This run uses the ASAP7 PDK with modified .lib files. The gates' delay, capacitance and power values were changed, so the results differ from those of the original ASAP7. The other PDK files (.lef, .gds, wire RC) are unchanged.

[src/rtl/msk_loop_ctrl.sv]
// Round iteration controller with a masked state register fed by a share-wise 2:1 MUX.
// Optional build macro MSK_LOOP_CLEAR_EN: wipe the state register on the DONE->IDLE edge.
module msk_loop_ctrl #(
  parameter int d      = 1,
  parameter int count  = 1,
  parameter int ROUNDS = 4,
  parameter int LAT    = 1
) (
  input  logic                          clk,
  input  logic                          rst,
  input  logic                          start,
  input  logic [count*d-1:0]            in_sharing,
  input  logic [count*d-1:0]            fb_sharing,
  output logic [count*d-1:0]            state_sharing,
  output logic                          mux_sel,
  output logic [$clog2(ROUNDS+1)-1:0]   round,
  output logic                          busy,
  output logic                          out_valid
);

  localparam int SW = count * d;
  localparam int RW = $clog2(ROUNDS + 1);
  localparam int WW = (LAT > 1) ? $clog2(LAT) : 1;

  localparam logic [WW-1:0] LAST_WAIT  = WW'(LAT - 1);
  localparam logic [RW-1:0] LAST_ROUND = RW'(ROUNDS - 1);

  typedef enum logic [1:0] {
    IDLE = 2'd0,
    RUN  = 2'd1,
    DONE = 2'd2
  } state_t;

  state_t          state_q, state_d;
  logic [RW-1:0]   round_q, round_d;
  logic [WW-1:0]   wait_q, wait_d;
  logic [SW-1:0]   sreg_q, sreg_d;
  logic            busy_q, busy_d;
  logic            out_valid_q, out_valid_d;
  logic            mux_sel_q, mux_sel_d;
  logic            load_en_s;
  logic            clr_s;
  logic [SW-1:0]   mux_s;

  // Bitwise select keeps every share on its own wire; the select never sees sharing data.
  assign mux_s = mux_sel_q ? in_sharing : fb_sharing;

  // Next-state, counter and register-update logic.
  always_comb begin
    state_d   = state_q;
    round_d   = round_q;
    wait_d    = wait_q;
    load_en_s = 1'b0;
    clr_s     = 1'b0;
    case (state_q)
      IDLE: begin
        if (start) begin
          load_en_s = 1'b1;
          round_d   = '0;
          wait_d    = '0;
          state_d   = RUN;
        end else begin
          state_d   = IDLE;
        end
      end
      RUN: begin
        if (wait_q == LAST_WAIT) begin
          load_en_s = 1'b1;
          wait_d    = '0;
          round_d   = round_q + RW'(1);
          if (round_q == LAST_ROUND) begin
            state_d = DONE;
          end else begin
            state_d = RUN;
          end
        end else begin
          wait_d    = wait_q + WW'(1);
        end
      end
      DONE: begin
        state_d = IDLE;
        round_d = '0;
`ifdef MSK_LOOP_CLEAR_EN
        clr_s   = 1'b1;
`else
        clr_s   = 1'b0;
`endif
      end
      default: begin
        state_d = IDLE;
        round_d = '0;
        wait_d  = '0;
      end
    endcase

    if (load_en_s) begin
      sreg_d = mux_s;
    end else if (clr_s) begin
      sreg_d = '0;
    end else begin
      sreg_d = sreg_q;
    end

    // Control outputs are registered images of the next state so they change with it.
    busy_d      = (state_d != IDLE);
    out_valid_d = (state_d == DONE);
    mux_sel_d   = (state_d == IDLE);
  end

  // State, counter, masked register and control output flops.
  always_ff @(posedge clk or posedge rst) begin
    if (rst) begin
      state_q     <= IDLE;
      round_q     <= '0;
      wait_q      <= '0;
      sreg_q      <= '0;
      busy_q      <= 1'b0;
      out_valid_q <= 1'b0;
      mux_sel_q   <= 1'b1;
    end else begin
      state_q     <= state_d;
      round_q     <= round_d;
      wait_q      <= wait_d;
      sreg_q      <= sreg_d;
      busy_q      <= busy_d;
      out_valid_q <= out_valid_d;
      mux_sel_q   <= mux_sel_d;
    end
  end

  assign state_sharing = sreg_q;
  assign round         = round_q;
  assign busy          = busy_q;
  assign out_valid     = out_valid_q;
  assign mux_sel       = mux_sel_q;

endmodule

[config.mk]
export PLATFORM = asap7
export DESIGN_NAME = msk_loop_ctrl
export DESIGN_NICKNAME = d
export VERILOG_FILES = /design/src/rtl/msk_loop_ctrl.sv
export SDC_FILE = /design/constraint.sdc
export NUM_CORES = 1
export LEC_CHECK = 0
export ABC_CLOCK_PERIOD_IN_PS = 170
export BC_NLDM_LIB_FILES = /design/modified/asap7sc7p5t_AO_RVT_FF_nldm_211120.lib /design/modified/asap7sc7p5t_INVBUF_RVT_FF_nldm_220122.lib /design/modified/asap7sc7p5t_OA_RVT_FF_nldm_211120.lib /design/modified/asap7sc7p5t_SIMPLE_RVT_FF_nldm_211120.lib /design/modified/asap7sc7p5t_SEQ_RVT_FF_nldm_220123.lib
export BUFFER_PORTS_ARGS = -buffer_cell BUFx2_ASAP7_75t_R
export CORE_AREA = 2 2 6.1 6.3
export CORNER = BC
export CTS_BUF_LIST = BUFx2_ASAP7_75t_R BUFx4_ASAP7_75t_R BUFx8_ASAP7_75t_R
export CTS_CLUSTER_DIAMETER = 20
export CTS_CLUSTER_SIZE = 40
export DETAILED_ROUTE_END_ITERATION = 8
export DIE_AREA = 0 0 8.1 8.3
export GPL_ROUTABILITY_DRIVEN = 0
export MAX_ROUTING_LAYER = M5
export PLACE_DENSITY_LB_ADDON = 0.08
export SETUP_SLACK_MARGIN = 50.0
export SKIP_LAST_GASP = 1
export SYNTH_ARGS = -nofsm -noshare
export SYNTH_HDL_FRONTEND = slang
export SYNTH_SLANG_ARGS = --single-unit
export TNS_END_PERCENT = 1
[constraint.sdc]
# times in ps, capacitances in fF
create_clock -name clk -period 170 [get_ports clk]
set_clock_uncertainty 10 [all_clocks]
set_input_delay 17 -clock clk [delete_from_list [all_inputs] [get_ports clk]]
set_output_delay 17 -clock clk [all_outputs]
set_load 1 [all_outputs]
[asap7_excerpts/config.mk]
# Excerpt of asap7/config.mk
# The design's config.mk overrides what is set with ?=.
export DONT_USE_CELLS          = *x1p*_ASAP7* *xp*_ASAP7*
export DONT_USE_CELLS          += SDF* ICG*
export PLACE_DENSITY ?= 0.60
export MIN_ROUTING_LAYER       ?= M2
export MIN_CLK_ROUTING_LAYER   ?= M4
export MAX_ROUTING_LAYER       ?= M7
[asap7_excerpts/tech.lef]
# Excerpt of asap7/lef/asap7_tech_1x_201209.lef
LAYER M2
  TYPE ROUTING ;
  DIRECTION HORIZONTAL ;
  WIDTH 0.018 ;
  PITCH 0.045 0.036 ;
END M2
LAYER M3
  TYPE ROUTING ;
  DIRECTION VERTICAL ;
  PITCH 0.036 ;
  WIDTH 0.018 ;
END M3
LAYER M4
  TYPE ROUTING ;
  DIRECTION HORIZONTAL ;
  PITCH 0.048 ;
  WIDTH 0.024 ;
END M4
LAYER M5
  TYPE ROUTING ;
  DIRECTION VERTICAL ;
  PITCH 0.048 ;
  WIDTH 0.024 ;
END M5
LAYER M6
  TYPE ROUTING ;
  DIRECTION HORIZONTAL ;
  PITCH 0.064 ;
  WIDTH 0.032 ;
END M6
LAYER M7
  TYPE ROUTING ;
  DIRECTION VERTICAL ;
  PITCH 0.064 ;
  WIDTH 0.032 ;
  TYPE ROUTING ;
  DIRECTION VERTICAL ;
END M7
# Excerpt of asap7/lef/asap7sc7p5t_28_R_1x_220121a.lef
SITE asap7sc7p5t
  CLASS CORE ;
  SIZE 0.054 BY 0.270 ;
END asap7sc7p5t
[asap7_excerpts/setRC.tcl]
# Excerpt of asap7/setRC.tcl
# Resistance in kohm and capacitance in fF, per um of wire. Final timing uses extracted values instead.
set_layer_rc -layer M2 -resistance 4.62311E-02 -capacitance 1.84542E-01
set_layer_rc -layer M3 -resistance 3.63251E-02 -capacitance 1.53955E-01
set_layer_rc -layer M4 -resistance 2.03083E-02 -capacitance 1.89434E-01
set_layer_rc -layer M5 -resistance 1.93005E-02 -capacitance 1.71593E-01
set_layer_rc -layer M6 -resistance 1.18619E-02 -capacitance 1.76146E-01
set_layer_rc -layer M7 -resistance 1.25311E-02 -capacitance 1.47030E-01
set_wire_rc -signal -resistance 3.23151E-02 -capacitance 1.73323E-01
set_wire_rc -clock -resistance 5.13971E-02 -capacitance 1.44549E-01
[asap7_excerpts/modified/cells.lib]
/* Modified .lib (not the original ASAP7 values) */
/* Excerpt of the modified library that the flow read. It holds, for a selection of cell families,
   the type with the most instances after synthesis (run 1). It also covers part of the worst setup
   path after synthesis (run 1). Delay tables are given for some arcs of that path, cut to the rows
   and columns near its slews and loads. Where several tables fit an arc's edges, the slowest sets
   its delay; tables that set no delay on this path are left out. The other tables are samples, cut
   to their first index points. All files have the units and conditions of the first. Everything
   else is left out. */
/* /design/modified/asap7sc7p5t_AO_RVT_FF_nldm_211120.lib (modified) */
library (asap7sc7p5t_AO_RVT_FF_nldm_211120) {
  delay_model : table_lookup;
  capacitive_load_unit (1,ff);
  leakage_power_unit : "1pW";
  time_unit : "1ps";
  voltage_unit : "1V";
  nom_voltage : 0.77;
  lu_table_template (delay_template_7x7_x1) {
    variable_1 : input_net_transition;
    variable_2 : total_output_net_capacitance;
  }
  cell (AO21x1_ASAP7_75t_R) {
    area : 0.08748;
    leakage_power () {
      value : 73.8136;
    }
    pin (Y) {
      direction : output;
      function : "(A1 * A2) + (B)";
      timing () {
        related_pin : "B";
        timing_sense : positive_unate;
        timing_type : combinational;
        when : "(!A1 * A2)";
        cell_rise (delay_template_7x7_x1) {
          index_1 ("10, 20");
          index_2 ("0.72, 1.44");
          values ( \
            "14.3165, 16.8655", \
            "16.8835, 19.4852" \
          );
        }
      }
    }
    pin (A1) {
      direction : input;
      capacitance : 0.601408;
      rise_capacitance : 0.601408;
      fall_capacitance : 0.593249;
    }
    pin (A2) {
      direction : input;
      capacitance : 0.615148;
      rise_capacitance : 0.615148;
      fall_capacitance : 0.614981;
    }
    pin (B) {
      direction : input;
      capacitance : 0.615429;
      rise_capacitance : 0.608013;
      fall_capacitance : 0.615429;
    }
  }
}
/* /design/modified/asap7sc7p5t_INVBUF_RVT_FF_nldm_220122.lib (modified) */
library (asap7sc7p5t_INVBUF_RVT_FF_nldm_211120) {
  lu_table_template (delay_template_7x7_x1) {
    variable_1 : input_net_transition;
    variable_2 : total_output_net_capacitance;
  }
  power_lut_template (power_template_7x7_x1) {
    variable_1 : input_transition_time;
    variable_2 : total_output_net_capacitance;
  }
  cell (BUFx6f_ASAP7_75t_R) {
    area : 0.1458;
    leakage_power () {
      value : 166.995;
    }
    pin (Y) {
      direction : output;
      function : "A";
      timing () {
        related_pin : "A";
        timing_sense : positive_unate;
        timing_type : combinational;
        cell_rise (delay_template_7x7_x1) {
          index_1 ("5, 10, 20");
          index_2 ("2.88, 5.76, 11.52");
          values ( \
            "9.72625, 11.2041, 13.7597", \
            "11.097, 12.5674, 15.1009", \
            "13.3026, 14.7901, 17.3345" \
          );
        }
      }
    }
    pin (A) {
      direction : input;
      capacitance : 1.31983;
      rise_capacitance : 1.31983;
      fall_capacitance : 1.31632;
    }
  }
  cell (INVx1_ASAP7_75t_R) {
    area : 0.04374;
    leakage_power () {
      value : 21.2005;
    }
    pin (Y) {
      direction : output;
      function : "!A";
      internal_power () {
        related_pin : "A";
        rise_power (power_template_7x7_x1) {
          index_1 ("5, 10, 20");
          index_2 ("0.72, 1.44");
          values ( \
            "0.128013, 0.131842", \
            "0.123255, 0.125559", \
            "0.124917, 0.125818" \
          );
        }
      }
    }
    pin (A) {
      direction : input;
      capacitance : 0.676879;
      rise_capacitance : 0.676841;
      fall_capacitance : 0.676879;
    }
  }
  cell (INVx4_ASAP7_75t_R) {
    area : 0.08748;
    pin (Y) {
      direction : output;
      function : "!A";
      timing () {
        related_pin : "A";
        timing_sense : negative_unate;
        timing_type : combinational;
        cell_rise (delay_template_7x7_x1) {
          index_1 ("20, 40");
          index_2 ("2.88, 5.76, 11.52");
          values ( \
            "8.53449, 11.5864, 16.2949", \
            "11.31, 15.3418, 21.6808" \
          );
        }
      }
    }
    pin (A) {
      direction : input;
      capacitance : 2.56737;
      rise_capacitance : 2.56737;
      fall_capacitance : 2.56371;
    }
  }
}
/* /design/modified/asap7sc7p5t_OA_RVT_FF_nldm_211120.lib (modified) */
library (asap7sc7p5t_OA_RVT_FF_nldm_211120) {
  lu_table_template (delay_template_7x7_x1) {
    variable_1 : input_net_transition;
    variable_2 : total_output_net_capacitance;
  }
  power_lut_template (power_template_7x7_x1) {
    variable_1 : input_transition_time;
    variable_2 : total_output_net_capacitance;
  }
  cell (OA21x2_ASAP7_75t_R) {
    area : 0.10206;
    leakage_power () {
      value : 76.9554;
    }
    pin (Y) {
      direction : output;
      function : "(A1 * B) + (A2 * B)";
      timing () {
        related_pin : "B";
        timing_sense : positive_unate;
        timing_type : combinational;
        when : "(A1 * !A2)";
        cell_rise (delay_template_7x7_x1) {
          index_1 ("5, 10, 20");
          index_2 ("1.44, 2.88");
          values ( \
            "17.0316, 19.7101", \
            "17.9956, 20.6724", \
            "19.8782, 22.5512" \
          );
        }
      }
      internal_power () {
        related_pin : "B";
        when : "(!A1 * A2)";
        rise_power (power_template_7x7_x1) {
          index_1 ("5, 10");
          index_2 ("1.44, 2.88");
          values ( \
            "0.134871, 0.141113", \
            "0.131206, 0.137033" \
          );
        }
      }
    }
    pin (A1) {
      direction : input;
      capacitance : 0.581256;
      rise_capacitance : 0.573513;
      fall_capacitance : 0.581256;
    }
    pin (A2) {
      direction : input;
      capacitance : 0.609581;
      rise_capacitance : 0.609581;
      fall_capacitance : 0.609516;
    }
    pin (B) {
      direction : input;
      capacitance : 0.598142;
      rise_capacitance : 0.598142;
      fall_capacitance : 0.591497;
    }
  }
}
/* /design/modified/asap7sc7p5t_SIMPLE_RVT_FF_nldm_211120.lib (modified) */
library (asap7sc7p5t_SIMPLE_RVT_FF_nldm_250407) {
  lu_table_template (delay_template_7x7) {
    variable_1 : input_net_transition;
    variable_2 : total_output_net_capacitance;
  }
  cell (AND2x2_ASAP7_75t_R) {
    area : 0.08748;
    cell_leakage_power : 75.8533;
    leakage_power () {
      value : 75.8533;
    }
    pin (Y) {
      direction : output;
      function : "(A * B)";
      timing () {
        related_pin : "A";
        timing_sense : positive_unate;
        timing_type : combinational;
        cell_rise (delay_template_7x7) {
          index_1 ("5, 10");
          index_2 ("1.44, 2.88, 5.76");
          values ( \
            "12.1676, 14.2511, 17.8451", \
            "12.9798, 15.0613, 18.6505" \
          );
        }
      }
    }
    pin (A) {
      direction : input;
      capacitance : 0.684288;
      rise_capacitance : 0.684288;
      fall_capacitance : 0.670626;
    }
    pin (B) {
      direction : input;
      capacitance : 0.698183;
      rise_capacitance : 0.697128;
      fall_capacitance : 0.698183;
    }
  }
  cell (NOR2x1_ASAP7_75t_R) {
    area : 0.08748;
    cell_leakage_power : 20.6428;
    leakage_power () {
      value : 20.6428;
    }
    pin (Y) {
      direction : output;
      function : "(!A * !B)";
      timing () {
        related_pin : "A";
        timing_sense : negative_unate;
        timing_type : combinational;
        cell_rise (delay_template_7x7) {
          index_1 ("5, 10, 20");
          index_2 ("0.72, 1.44, 2.88");
          values ( \
            "7.89409, 10.0919, 14.3906", \
            "9.31204, 11.58, 15.9002", \
            "11.1388, 13.8429, 18.6433" \
          );
        }
      }
    }
    pin (A) {
      direction : input;
      capacitance : 1.11123;
      rise_capacitance : 1.07381;
      fall_capacitance : 1.11123;
    }
    pin (B) {
      direction : input;
      capacitance : 1.12627;
      rise_capacitance : 1.12627;
      fall_capacitance : 1.12427;
    }
  }
  cell (OR2x2_ASAP7_75t_R) {
    area : 0.08748;
    cell_leakage_power : 68.3514;
    leakage_power () {
      value : 68.3514;
    }
    pin (Y) {
      direction : output;
      function : "(A) + (B)";
      timing () {
        related_pin : "A";
        timing_sense : positive_unate;
        timing_type : combinational;
        cell_rise (delay_template_7x7) {
          index_1 ("5, 10");
          index_2 ("1.44, 2.88");
          values ( \
            "18.1403, 21.1315", \
            "20.1224, 23.1059" \
          );
        }
      }
    }
    pin (A) {
      direction : input;
      capacitance : 0.654496;
      rise_capacitance : 0.640123;
      fall_capacitance : 0.654496;
    }
    pin (B) {
      direction : input;
      capacitance : 0.652128;
      rise_capacitance : 0.652128;
      fall_capacitance : 0.651477;
    }
  }
  cell (TIEHIx1_ASAP7_75t_R) {
    area : 0.04374;
    cell_leakage_power : 0.441071;
    leakage_power () {
      value : 0.441071;
    }
    pin (H) {
      direction : output;
      function : "1";
    }
  }
  cell (XNOR2x2_ASAP7_75t_R) {
    area : 0.16038;
    cell_leakage_power : 71.0079;
    leakage_power () {
      value : 71.0079;
    }
    pin (Y) {
      direction : output;
      function : "(A * B) + (!A * !B)";
      timing () {
        related_pin : "A";
        timing_sense : non_unate;
        timing_type : combinational;
        cell_rise (delay_template_7x7) {
          index_1 ("5, 10");
          index_2 ("1.44, 2.88");
          values ( \
            "18.4544, 20.4724", \
            "19.4827, 21.5055" \
          );
        }
      }
    }
    pin (A) {
      direction : input;
      capacitance : 1.43938;
      rise_capacitance : 1.43085;
      fall_capacitance : 1.43938;
    }
    pin (B) {
      direction : input;
      capacitance : 1.34907;
      rise_capacitance : 1.34907;
      fall_capacitance : 1.22123;
    }
  }
}
/* /design/modified/asap7sc7p5t_SEQ_RVT_FF_nldm_220123.lib (modified) */
library (asap7sc7p5t_SEQ_RVT_FF_nldm_220123) {
  lu_table_template (delay_template_7x7) {
    variable_1 : input_net_transition;
    variable_2 : total_output_net_capacitance;
  }
  power_lut_template (passive_power_template_7x1) {
    variable_1 : input_transition_time;
  }
  cell (DFFASRHQNx1_ASAP7_75t_R) {
    area : 0.37908;
    leakage_power () {
      value : 99.1489;
    }
    pin (QN) {
      direction : output;
      function : "IQN";
      timing () {
        related_pin : "CLK";
        timing_sense : non_unate;
        timing_type : rising_edge;
        cell_fall (delay_template_7x7) {
          index_1 ("5, 10, 20");
          index_2 ("2.88, 5.76, 11.52");
          values ( \
            "45.3539, 54.6982, 69.7679", \
            "46.8457, 56.1872, 71.2563", \
            "49.5661, 58.9081, 73.9746" \
          );
        }
      }
    }
    pin (CLK) {
      direction : input;
      capacitance : 0.452837;
      rise_capacitance : 0.452837;
      fall_capacitance : 0.452662;
      internal_power () {
        when : "(!D * !RESETN * !SETN * !QN)";
        rise_power (passive_power_template_7x1) {
          index_1 ("5, 10, 20");
          values ( \
            "0.337845, 0.332957, 0.328222" \
          );
        }
      }
    }
    pin (D) {
      direction : input;
      capacitance : 0.561086;
      rise_capacitance : 0.561086;
      fall_capacitance : 0.55846;
    }
    pin (RESETN) {
      direction : input;
      capacitance : 0.722618;
      rise_capacitance : 0.722618;
      fall_capacitance : 0.720273;
    }
    pin (SETN) {
      direction : input;
      capacitance : 1.04801;
      rise_capacitance : 1.0459;
      fall_capacitance : 1.04801;
    }
    ff (IQN,IQNN) {
      clear : "!SETN";
      clocked_on : "CLK";
      next_state : "!D";
      preset : "!RESETN";
    }
  }
}
The following results are with the modified .lib, not the original.
Word level (Yosys, flattened, before mapping)
Cells that the tools add are included.

Register bits after elaboration: 10. Latch bits: 0. RAM bits: 0. Memory bits (read-only): 0. Output and inout port bits: 7. Word-level logic and storage cells: 35. Memories: 0.

$add $sub $neg: 2. Multipliers: 0. Div/mod/pow operators: 0. $lt $le $gt $ge: 0. Equality and inequality tests: 6. Shifts and indexed selects: 0. Multiplexer cells: 14. Bitwise logic cells: 1. Reductions and logical operators: 5.

Operator list (number): 2-to-1 mux 1 bit (6); 2-to-1 mux 3 bit (2); case mux 3 bit (2 select lines) (1); == test 2 bit, second input constant (2); logical NOT 2 bit (2); 2-to-1 mux 2 bit (2); inequality test 2 bit, second input constant (2); case mux 2 bit (2 select lines) (1); AND reduction 2 bit (2); adder 3 x 1 -> 3 bit, second input constant (1); == test 3 x 2 -> 1 bit, second input constant (1); case mux 1 bit (3 select lines) (1); == test 2 x 1 -> 1 bit, second input constant (1); case mux 1 bit (2 select lines) (1); nonzero test 2 bit (1); adder 1 bit, second input constant (1); inverter 1 bit (1).

Depth between registers and ports, before layout
Gate-level depths: netlist (run 1).

Depth after elaboration: 5. Mapped depth: 5. Gate-level depth less buffers: 4.

Worst setup path after synthesis (run 1)
OpenSTA, ideal clock, no wires.

Kind: reg-to-reg. From: reg out_valid (netlist name). To: reg sreg_q, in the netlist state_sharing. Setup time: 14.2 ps. Arrival time: 120.9 ps. Required time: 145.8 ps. Slack: 24.9 ps. Cell stages (with the launch flop): 6. Buffers on the path: 1. Cell sequence: DFFASRHQNx1 INVx4 AO21x1 BUFx6f OR2x2 OA21x2.

RTL lines: end signal, assigned (RTL line 124) `sreg_q <= sreg_d;`; end, declared (RTL line 37) `logic [SW-1:0] sreg_q, sreg_d;`.

Cells and area after synthesis (run 1), for the excerpt's cell types
Instances and area: INVx1 (number 9, area of all instances 0.394 µm²); DFFASRHQNx1 (number 8, area of all instances 3.033 µm²); OA21x2 (number 4, area of all instances 0.408 µm²); AND2x2 (number 4, area of all instances 0.350 µm²); NOR2x1 (number 3, area of all instances 0.262 µm²); AO21x1 (number 2, area of all instances 0.175 µm²); XNOR2x2 (number 1, area of all instances 0.160 µm²); BUFx6f (number 1, area of all instances 0.146 µm²); INVx4 (number 1, area of all instances 0.087 µm²); OR2x2 (number 1, area of all instances 0.087 µm²); TIEHIx1 (number 1, area of all instances 0.044 µm²); types not in the excerpt (3) (number 5, area of all instances 0.467 µm²); all cells (number 40, area of all instances 5.613 µm²).

Worst setup path after synthesis (run 1), arc by arc
OpenSTA, ideal clock, no wires.

Kind: reg-to-reg. Launch clock arrival: 0.0 ps.

Arc by arc: DFFASRHQNx1 (arc CLK -> QN, transitions rise -> fall, slew at the input 0.0 ps, load capacitance 4.42 fF, cell delay 48.9 ps, arrival at the output 48.9 ps); INVx4 (arc A -> Y, transitions fall -> rise, slew at the input 33.1 ps, load capacitance 2.68 fF, cell delay 10.1 ps, arrival at the output 58.9 ps); AO21x1 (arc B -> Y, transitions rise -> rise, slew at the input 12.0 ps, load capacitance 1.32 fF, cell delay 17.0 ps, arrival at the output 75.9 ps); BUFx6f (arc A -> Y, transitions rise -> rise, slew at the input 13.9 ps, load capacitance 3.58 fF, cell delay 12.3 ps, arrival at the output 88.2 ps); OR2x2 (arc A -> Y, transitions rise -> rise, slew at the input 6.2 ps, load capacitance 0.60 fF, cell delay 16.9 ps, arrival at the output 105.1 ps); OA21x2 (arc B -> Y, transitions rise -> rise, slew at the input 7.0 ps, load capacitance 0.56 fF, cell delay 15.8 ps, arrival at the output 120.9 ps).

Arrival time: 120.9 ps. Required time: 145.8 ps. Slack: 24.9 ps.

The following results are with the modified .lib, not the original.
==> results of run 1 <==
sequential cells by signal (all words and copies together), names as in the netlist:
signal / count
round: 3
busy: 1
mux_sel: 1
out_valid: 1
state_q: 1
state_sharing: 1
final timing paths:
| check | endpoint | startpoint | depth (start not counted) | slack, ps |
|---|---|---|---|---|
| max reg2reg | state_sharing$_DFFE_PP0P_ | out_valid$_DFF_PP0_ | 4 | 34 |
| min in group clk | mux_sel$_DFF_PP1_ | start | 3 | 14 |
| max | state_sharing$_DFFE_PP0P_ | out_valid$_DFF_PP0_ | 4 | 34 |
| min | round[0]$_DFFE_PP0P_ | rst | 3 | 2 |
| min reg2reg | state_sharing$_DFFE_PP0P_ | state_sharing$_DFFE_PP0P_ | 2 | 39 |
| max in group asynchronous | mux_sel$_DFF_PP1_ | rst | 3 | 123 |
power breakdown:
| part | leakage (µW) | switching, µW | internal (µW) | total (µW) |
|---|---|---|---|---|
| clock | 0.0000835 | 21.3 | 14.6 | 35.9 |
| sequential | 0.000479 | 25.3 | 116 | 141 |
| combinational | 0.00188 | 81.3 | 78.5 | 160 |
layout make-up:
type,count,area (µm²),area share [%]
Sequential cell,8,3.03,37.3
Clock buffer,3,0.219,2.69
Tap cell,30,0.875,10.8
Timing Repair Buffer,16,1.22,15.1
Tie cell,8,0.350,4.31
Multi-Input combinational cell,19,1.87,23.0
Inverter,11,0.554,6.82
cell usage after synthesis:
cell | n | area, µm²
INVx2 | 1 | 0.0583
BUFx6f | 1 | 0.146
AND3x1 | 3 | 0.262
XNOR2x2 | 1 | 0.160
INVx4 | 1 | 0.0875
DFFASRHQNx1 | 8 | 3.03
INVx1 | 9 | 0.394
AND2x2 | 4 | 0.350
OR2x2 | 1 | 0.0875
TIEHIx1 | 1 | 0.0437
OA21x2 | 4 | 0.408
NOR2x1 | 3 | 0.262
AOI22x1 | 1 | 0.146
AO21x1 | 2 | 0.175
placed cells by master (no fill, tap or decap):
master       Yosys  layout
AO21x1           2       1
AND3x1           3       3
TIEHIx1          1       8
INVx4            1       1
INVx2            1       2
OR2x2            1       1
BUFx3            0       4
AOI22x1          1       1
INVx1            9       8
OA21x2           4       4
AO21x2           0       1
BUFx2            0      15
DFFASRHQNx1      8       8
NOR2x1           3       3
XNOR2x2          1       1
AND2x2           4       4
routing by layer:
layer	track usage (%)	part of all wire [%]
M3	4.13	47
M5	1.18	5.9
M4	1.62	11
M7	-	0
M6	-	0
M2	3.55	35
tightest hold or removal path: stages:
cell   delay (ps)
BUFx2           9
BUFx2          10
INVx1          19
timing repair:
item                                    4_1_cts  5_1_grt
endpoints found under the hold margin         8        0
setup buffers                                 4        0
pin swaps                                     1        1
gates resized for setup                       2        0
hold buffers                                  1        0
endpoints found under the setup margin       11       10
metrics by stage:
| stage | std cells | util [%] |
|---|---|---|
| floorplan | 47 | - |
| finish | 95 | 50.2 |
| detailed placement | 87 | 46.0 |
| global route | 95 | 50.2 |
| CTS | 95 | 50.2 |
| global placement | 87 | 46.0 |
kinds of logic (layout without fill, tap and decap cells):
family          after synthesis  after routing  share of synthesized area [%]
compound gates                7              7                           13.0
other cells                   1              8                          0.779
buf+inv                      12             30                           12.2
flops                         8              8                           54.0
xor+xnor                      1              1                           2.86
simple gates                 11             11                           17.1
==> impl_metrics.env, run 1 <==
export IMPL_wl_per_cell_um=1.06
export IMPL_n_antenna_cell=0
export IMPL_crit_path_top_delay_cell="DFFASRHQNx1"
export IMPL_worstSetupPathType="reg -> reg"
export IMPL_port_buffer_count=11
export IMPL_placed_area_um2=7.45
export IMPL_ios=12
export IMPL_hold_violations=0
export IMPL_grt_setup_unrepaired="yes"
export IMPL_route_detailed_drc=0
export IMPL_cts_made_buffers=3
export IMPL_maxCapViolCount=0
export IMPL_crit_chain="INVx4 -> AO21x2 -> OR2x2 -> OA21x2"
export IMPL_final_period_utilization_pct=80.1
export IMPL_cts_buffer_depth=2
export IMPL_netlist_instances=40
export IMPL_dr_pass1_iters=2
export IMPL_ys_seq_area_share_pct=54.0
export IMPL_yosysWarnings=1
export IMPL_slew_viol_final=0
export IMPL_nNetsFinal=72
export IMPL_syn_to_final_growth_pct=44.7
export IMPL_cts_sinks=8
export IMPL_clk_pin_slew_worst_paths_ps=9
export IMPL_slowest_delay_ps=48
export IMPL_worst_slack_ps=33.9
export IMPL_critPathBufInv=1
export IMPL_core_um2=16.2
export IMPL_wl_m2_um=35
export IMPL_htreeDepth=1
export IMPL_start_util_pct=34.7
export IMPL_ys_seq_elements=8
export IMPL_wirelength_um=101
export IMPL_synth_area_per_cell_um2=0.140
export IMPL_worstPathRequired_ps=170
export IMPL_synth_distinct_cells=14
export IMPL_ant_nets=0
export IMPL_cts_tree="done"
export IMPL_die_area_um2=67.2
export IMPL_min_period_ps=136
export IMPL_status="complete, no violations"
export IMPL_clk_latency_ps=23
export IMPL_cts_root_buf="BUFx2"
export IMPL_dp_hpwl_um=86.6
export IMPL_overflow=0
export IMPL_power_density_nw_per_um2=41500
export IMPL_whs_ps=1.69
export IMPL_leakage_uw=0.00244
export IMPL_final_cell_area_um2=8.12
export IMPL_netlist_area_um2=5.61
export IMPL_wl_m4_um=11
export IMPL_dp_slack_ps=20.2
export IMPL_track_usage_pct=2.76
export IMPL_cp_max_fo=4
export IMPL_grt_max_degree=9
export IMPL_relSlewSlack_pct=85.8
export IMPL_p_total_uw=337
export IMPL_nFillCells=107
export IMPL_num_vias=385
export IMPL_timing_fmax_ghz=7.35
export IMPL_start_kind="flip-flop"
export IMPL_worst_setup_path_end_kind="flip-flop"
export IMPL_cpLargestDelayFamily="flip-flops"
export IMPL_vdd_ir_drop_max_v=0.00749
export IMPL_rows=15
export IMPL_drtIter0Drc=5
export IMPL_worst_pin_slew_ps=45.5
export IMPL_grt_pass1_wl_um=180
export IMPL_critPathArrivalTime_ps=136
export IMPL_vias_per_cell=4.05
export IMPL_die_width_um=8.10
export IMPL_m3_length_um=47
export IMPL_grt_pass1_vias=431
export IMPL_drive_gt1_share_pct=50.8
export IMPL_finalSetupViolations=0
export IMPL_die_y_um=8.30
export IMPL_setup_tns_ps=0
export IMPL_hold_class="in -> async"
Power figures use the tool's default switching activity.
==> run 2, diff against run 1 <==
Settings changed: ABC_CLOCK_PERIOD_IN_PS 170 to 120.
Clock period 170 ps to 120 ps, I/O delays scaled along.
The following results are with the modified .lib, not the original.
==> impl_metrics.env, run 2 (same netlist as run 1, synthesis figures left out) <==
export IMPL_status="finished, violations left"
export IMPL_failed_checks="negative setup slack"
export IMPL_num_vias=420
export IMPL_crit_chain="INVx4 -> AO21x1 -> BUFx3 -> INVx2 -> OA21x2"
export IMPL_worst_slack_ps=-12.7
export IMPL_slew_viol_final=0
export IMPL_cpLargestDelayFamily="flip-flops"
export IMPL_wl_per_cell_um=1.03
export IMPL_maxCapViolCount=0
export IMPL_hold_class="in -> async"
export IMPL_grt_pass1_vias=461
export IMPL_wl_m2_um=35
export IMPL_n_antenna_cell=0
export IMPL_switching_share_pct=36.9
export IMPL_die_y_um=8.30
export IMPL_start_util_pct=34.7
export IMPL_mostFrequentLayoutCells="BUFx2, INVx1, BUFx3"
export IMPL_cts_buffer_depth=2
export IMPL_leakage_uw=0.00279
export IMPL_power_density_nw_per_um2=57700
export IMPL_grt_setup_unrepaired="yes"
export IMPL_m3_length_um=48
export IMPL_grt_max_degree=9
export IMPL_vias_per_cell=4.12
export IMPL_clk_pin_slew_worst_paths_ps=9
export IMPL_final_period_utilization_pct=111
export IMPL_cts_sinks=8
export IMPL_power_frac_seq_pct=38.6
export IMPL_port_buffer_count=11
export IMPL_cts_tree="done"
export IMPL_largest_register_ff_count=3
export IMPL_hold_violations=0
export IMPL_clk_latency_ps=23
export IMPL_comb_power_share_pct=51.5
export IMPL_worst_setup_path_end_kind="flip-flop"
export IMPL_die_width_um=8.10
export IMPL_finalSetupViolations=10
export IMPL_p_int_uw=319
export IMPL_core_um2=16.2
export IMPL_rows=15
export IMPL_p_sw_uw=186
export IMPL_cts_made_buffers=3
export IMPL_final_common_cell="BUFx2"
export IMPL_dp_hpwl_um=93
export IMPL_nFillCells=98
export IMPL_timing_fmax_ghz=7.53
export IMPL_worstSetupPathType="reg -> reg"
export IMPL_die_area_um2=67.2
export IMPL_relSlewSlack_pct=90.7
export IMPL_slowest_delay_ps=48
export IMPL_cts_root_buf="BUFx2"
export IMPL_wl_m4_um=11
export IMPL_place_inst=96
export IMPL_critPathBufInv=3
export IMPL_ant_nets=0
export IMPL_min_period_ps=133
export IMPL_nNetsFinal=79
export IMPL_critPathArrivalTime_ps=133
export IMPL_worstPathRequired_ps=120
export IMPL_start_kind="flip-flop"
export IMPL_track_usage_pct=2.82
export IMPL_overflow=0
export IMPL_grt_pass1_wl_um=185
export IMPL_dr_pass1_iters=2
export IMPL_htreeDepth=1
export IMPL_postCtsResizedCells=0
export IMPL_worst_pin_slew_ps=29.6
export IMPL_ios=12
export IMPL_p_clk_share_pct=10.0
export IMPL_drive_gt1_share_pct=52.8
export IMPL_vdd_ir_drop_max_v=0.0107
export IMPL_wirelength_um=105
export IMPL_drtIter0Drc=1
export IMPL_route_detailed_drc=0
export IMPL_syn_to_final_growth_pct=55.9
export IMPL_crit_path_top_delay_cell="DFFASRHQNx1"
export IMPL_stdcell_count=102
export IMPL_whs_ps=8.08
export IMPL_cp_max_fo=2
[run 2: worst reg2reg max path, stage by stage (launching register included)]
cell,delay [ps]
DFFASRHQNx1,48
INVx4,7
AO21x1,22
BUFx3,14
INVx2,6
OA21x2,15
[run 2: cell type report]
type                    instances  area [µm²]  share of cell area [%]
tie cells                       8       0.350                    4.00
clock buffers                   3       0.219                    2.50
multi-input cells              19        1.85                    21.2
well taps                      30       0.875                    10.0
inverters                      11       0.539                    6.17
flip-flops and latches          8        3.03                    34.7
repair buffers                 23        1.88                    21.5
[run 2: timing repair]
action | 4_1_cts | 5_1_grt
hold endpoints to repair | 8 | 0
hold buffers | 2 | 0
gates cloned | 0 | 0
setup buffers | 1 | 0
endpoints found under the setup margin | 15 | 15
[run 2: path summary, 6_finish.rpt]
| check | from | endpoint | slack [ps] | cells past startpoint |
|---|---|---|---|---|
| setup / recovery | out_valid$_DFF_PP0_ | state_sharing$_DFFE_PP0P_ | -13 | 5 |
| hold / removal | rst | round[1]$_DFFE_PP0P_ | 8 | 5 |
| setup reg to reg | out_valid$_DFF_PP0_ | state_sharing$_DFFE_PP0P_ | -13 | 5 |
| hold reg to reg | state_sharing$_DFFE_PP0P_ | state_sharing$_DFFE_PP0P_ | 40 | 2 |
| max in group asynchronous | rst | mux_sel$_DFF_PP1_ | 73 | 5 |
| min in group clk | start | round[0]$_DFFE_PP0P_ | 10 | 4 |
[run 2: per-layer routing]
layer  track usage, %  share of wire [%]  vias to the layer above
M4               1.38                 10                        9
M7                  -                  0                        -
M3               4.13                 46                       18
M1                  -                  -                      174
M5               1.68                9.5                        0
M6                  -                  0                        0
M2               3.55                 33                      219
[run 2: power groups by stage]
| stage | clock network, µW | registers, µW | logic [µW] |
|---|---|---|---|
| finish | 50.3 | 195 | 260 |
| global route | 54.5 | 198 | 277 |
| CTS | 51.9 | 195 | 265 |
| detailed placement | 0 | 197 | 252 |
| global placement | 0 | 196 | 254 |
| floorplan | 0 | 200 | 168 |
[run 2: per-stage QoR]
| stage | TNS [ps] | utilization (%) | power (µW) | cell area [µm²] | setup WS [ps] |
|---|---|---|---|---|---|
| after floorplan | -47.7 | - | 368 | 5.92 | -24.1 |
| after global placement | -28.8 | 50.9 | 449 | 8.24 | -11.5 |
| after detailed placement | -31.8 | 50.9 | 449 | 8.24 | -12.9 |
| after CTS | -63.0 | 54.1 | 512 | 8.75 | -12.8 |
| after global routing | -93.3 | 54.1 | 529 | 8.75 | -15.2 |
| final | -58.2 | 54.1 | 505 | 8.75 | -12.7 |
==> run 3, diff against run 2 <==
Settings changed: ABC_CLOCK_PERIOD_IN_PS 120 to 168.
Clock period 120 ps to 168 ps, I/O delays scaled along.
The following results are with the modified .lib, not the original.
==> impl_metrics.env, run 3 (same netlist as run 1, synthesis figures left out) <==
export IMPL_status="complete, no violations"
export IMPL_port_buffer_count=11
export IMPL_htreeDepth=1
export IMPL_crit_start="out_valid$_DFF_PP0_"
export IMPL_nNetsFinal=72
export IMPL_start_kind="flip-flop"
export IMPL_vias_per_cell=4.15
export IMPL_critPathArrivalTime_ps=135
export IMPL_cts_sinks=8
export IMPL_ff2ff_setup_slack_ps=32
export IMPL_ios=12
export IMPL_start_util_pct=34.7
export IMPL_crit_chain="INVx4 -> AO21x2 -> OR2x2 -> OA21x2"
export IMPL_grt_max_degree=9
export IMPL_syn_to_final_growth_pct=44.7
export IMPL_slew_viol_final=0
export IMPL_reg2reg_to="state_sharing$_DFFE_PP0P_"
export IMPL_dp_slack_ps=18.0
export IMPL_grt_pass1_vias=415
export IMPL_die_area_um2=67.2
export IMPL_setup_tns_ps=0
export IMPL_core_um2=16.2
export IMPL_die_y_um=8.30
export IMPL_final_period_utilization_pct=80.8
export IMPL_ant_nets=0
export IMPL_die_width_um=8.10
export IMPL_worst_setup_path_end_kind="flip-flop"
export IMPL_wl_per_cell_um=1.08
export IMPL_cts_made_buffers=3
export IMPL_mostFrequentLayoutCells="BUFx2, INVx1, DFFASRHQNx1, TIEHIx1"
export IMPL_drtIter0Drc=2
export IMPL_hold_class="in -> async"
export IMPL_worstPathRequired_ps=168
export IMPL_nFillCells=102
export IMPL_finalSetupViolations=0
export IMPL_crit_path_top_delay_cell="DFFASRHQNx1"
export IMPL_vdd_ir_drop_max_v=0.00790
export IMPL_relSlewSlack_pct=85.3
export IMPL_clk_pin_slew_worst_paths_ps=9
export IMPL_grt_setup_unrepaired="yes"
export IMPL_crit_end="state_sharing$_DFFE_PP0P_"
export IMPL_cts_root_buf="BUFx2"
export IMPL_leakage_uw=0.00244
export IMPL_worst_slack_ps=32.3
export IMPL_grt_pass1_wl_um=178
export IMPL_min_period_ps=136
export IMPL_reg2regPathDepth=4
export IMPL_clk_latency_ps=23
export IMPL_worst_pin_slew_ps=47.0
export IMPL_slowest_delay_ps=48
export IMPL_hold_violations=0
export IMPL_largest_register_ff_count=3
export IMPL_power_density_nw_per_um2=42000
export IMPL_wirelength_um=103
export IMPL_drive_gt1_share_pct=50.8
export IMPL_route_detailed_drc=0
export IMPL_timing_fmax_ghz=7.37
export IMPL_dr_pass1_iters=2
export IMPL_cp_max_fo=4
export IMPL_track_usage_pct=2.82
export IMPL_cts_buffer_depth=2
export IMPL_cts_tree="done"
export IMPL_rows=15
export IMPL_maxCapViolCount=0
export IMPL_dp_hpwl_um=88.3
export IMPL_num_vias=394
export IMPL_worstSetupPathType="reg -> reg"
export IMPL_final_common_cell="BUFx2"
export IMPL_reg2reg_from="out_valid$_DFF_PP0_"
export IMPL_overflow=0
export IMPL_n_antenna_cell=0
run 3: changes by cell type in the layout (fill, tap and decap cells not counted):
cell,previous run,this run
INVx2,1,2
INVx1,9,8
BUFx2,16,15
AO21x2,0,1
BUFx3,9,4
BUFx6f,1,0
AO21x1,2,1
run 3: metal layers:
layer	vias to the layer above	wire length (µm)	global-route usage (%)
M1	160	-	-
M5	0	9	1.62
M6	0	0	-
M4	11	10	1.62
M7	-	0	-
M3	20	46	3.85
M2	203	36	3.71
run 3: how the worst min path moves through the flow:
stage | start | endpoint | slack, ps | cells after the start
floorplan | rst | busy$_DFF_PP0_ | 5 | 1
global placement | rst | round[1]$_DFFE_PP0P_ | 16 | 2
detailed placement | rst | round[1]$_DFFE_PP0P_ | 15 | 2
CTS | rst | busy$_DFF_PP0_ | 2 | 3
global route | rst | busy$_DFF_PP0_ | 3 | 3
finish | rst | round[0]$_DFFE_PP0P_ | 2 | 3
run 3: timing repair:
action | 4_1_cts | 5_1_grt
resized for setup | 2 | 0
hold buffers | 1 | 0
setup buffers | 4 | 0
hold endpoints to repair | 8 | 0
pin swaps | 1 | 1
setup endpoints to repair | 11 | 11
run 3: power by group:
part	internal (µW)	switching (µW)	total (µW)	leakage (µW)
combinational	79.5	82.3	162	0.00188
clock	14.8	21.4	36.2	0.0000835
sequential	117	26.1	143	0.000479
run 3: cell type report:
type / count / area, µm² / share of cell area (%)
timing repair buffer: 16 / 1.22 / 15.1
tie: 8 / 0.350 / 4.31
inverter: 11 / 0.554 / 6.82
multi-input combinational: 19 / 1.87 / 23.0
clock buffer: 3 / 0.219 / 2.69
tap: 30 / 0.875 / 10.8
sequential: 8 / 3.03 / 37.3
run 3: worst max-delay path, delay by kind of cell (launching register included):
kind	cells	cell delay [ps]
buf+inv	1	8
flops	1	48
compound gates	2	36
simple gates	1	20
run 3: per-stage QoR:
step                hold WS, ps  util (%)  cells  area, µm²  total power (µW)
floorplan                  4.71         -     47       5.92               263
detailed placement         15.0      46.0     87       7.45               293
finish                     1.93      50.2     95       8.12               341
CTS                        1.77      50.2     95       8.12               345
global route               2.57      50.2     95       8.12               357
global placement           15.8      46.0     87       7.45               294
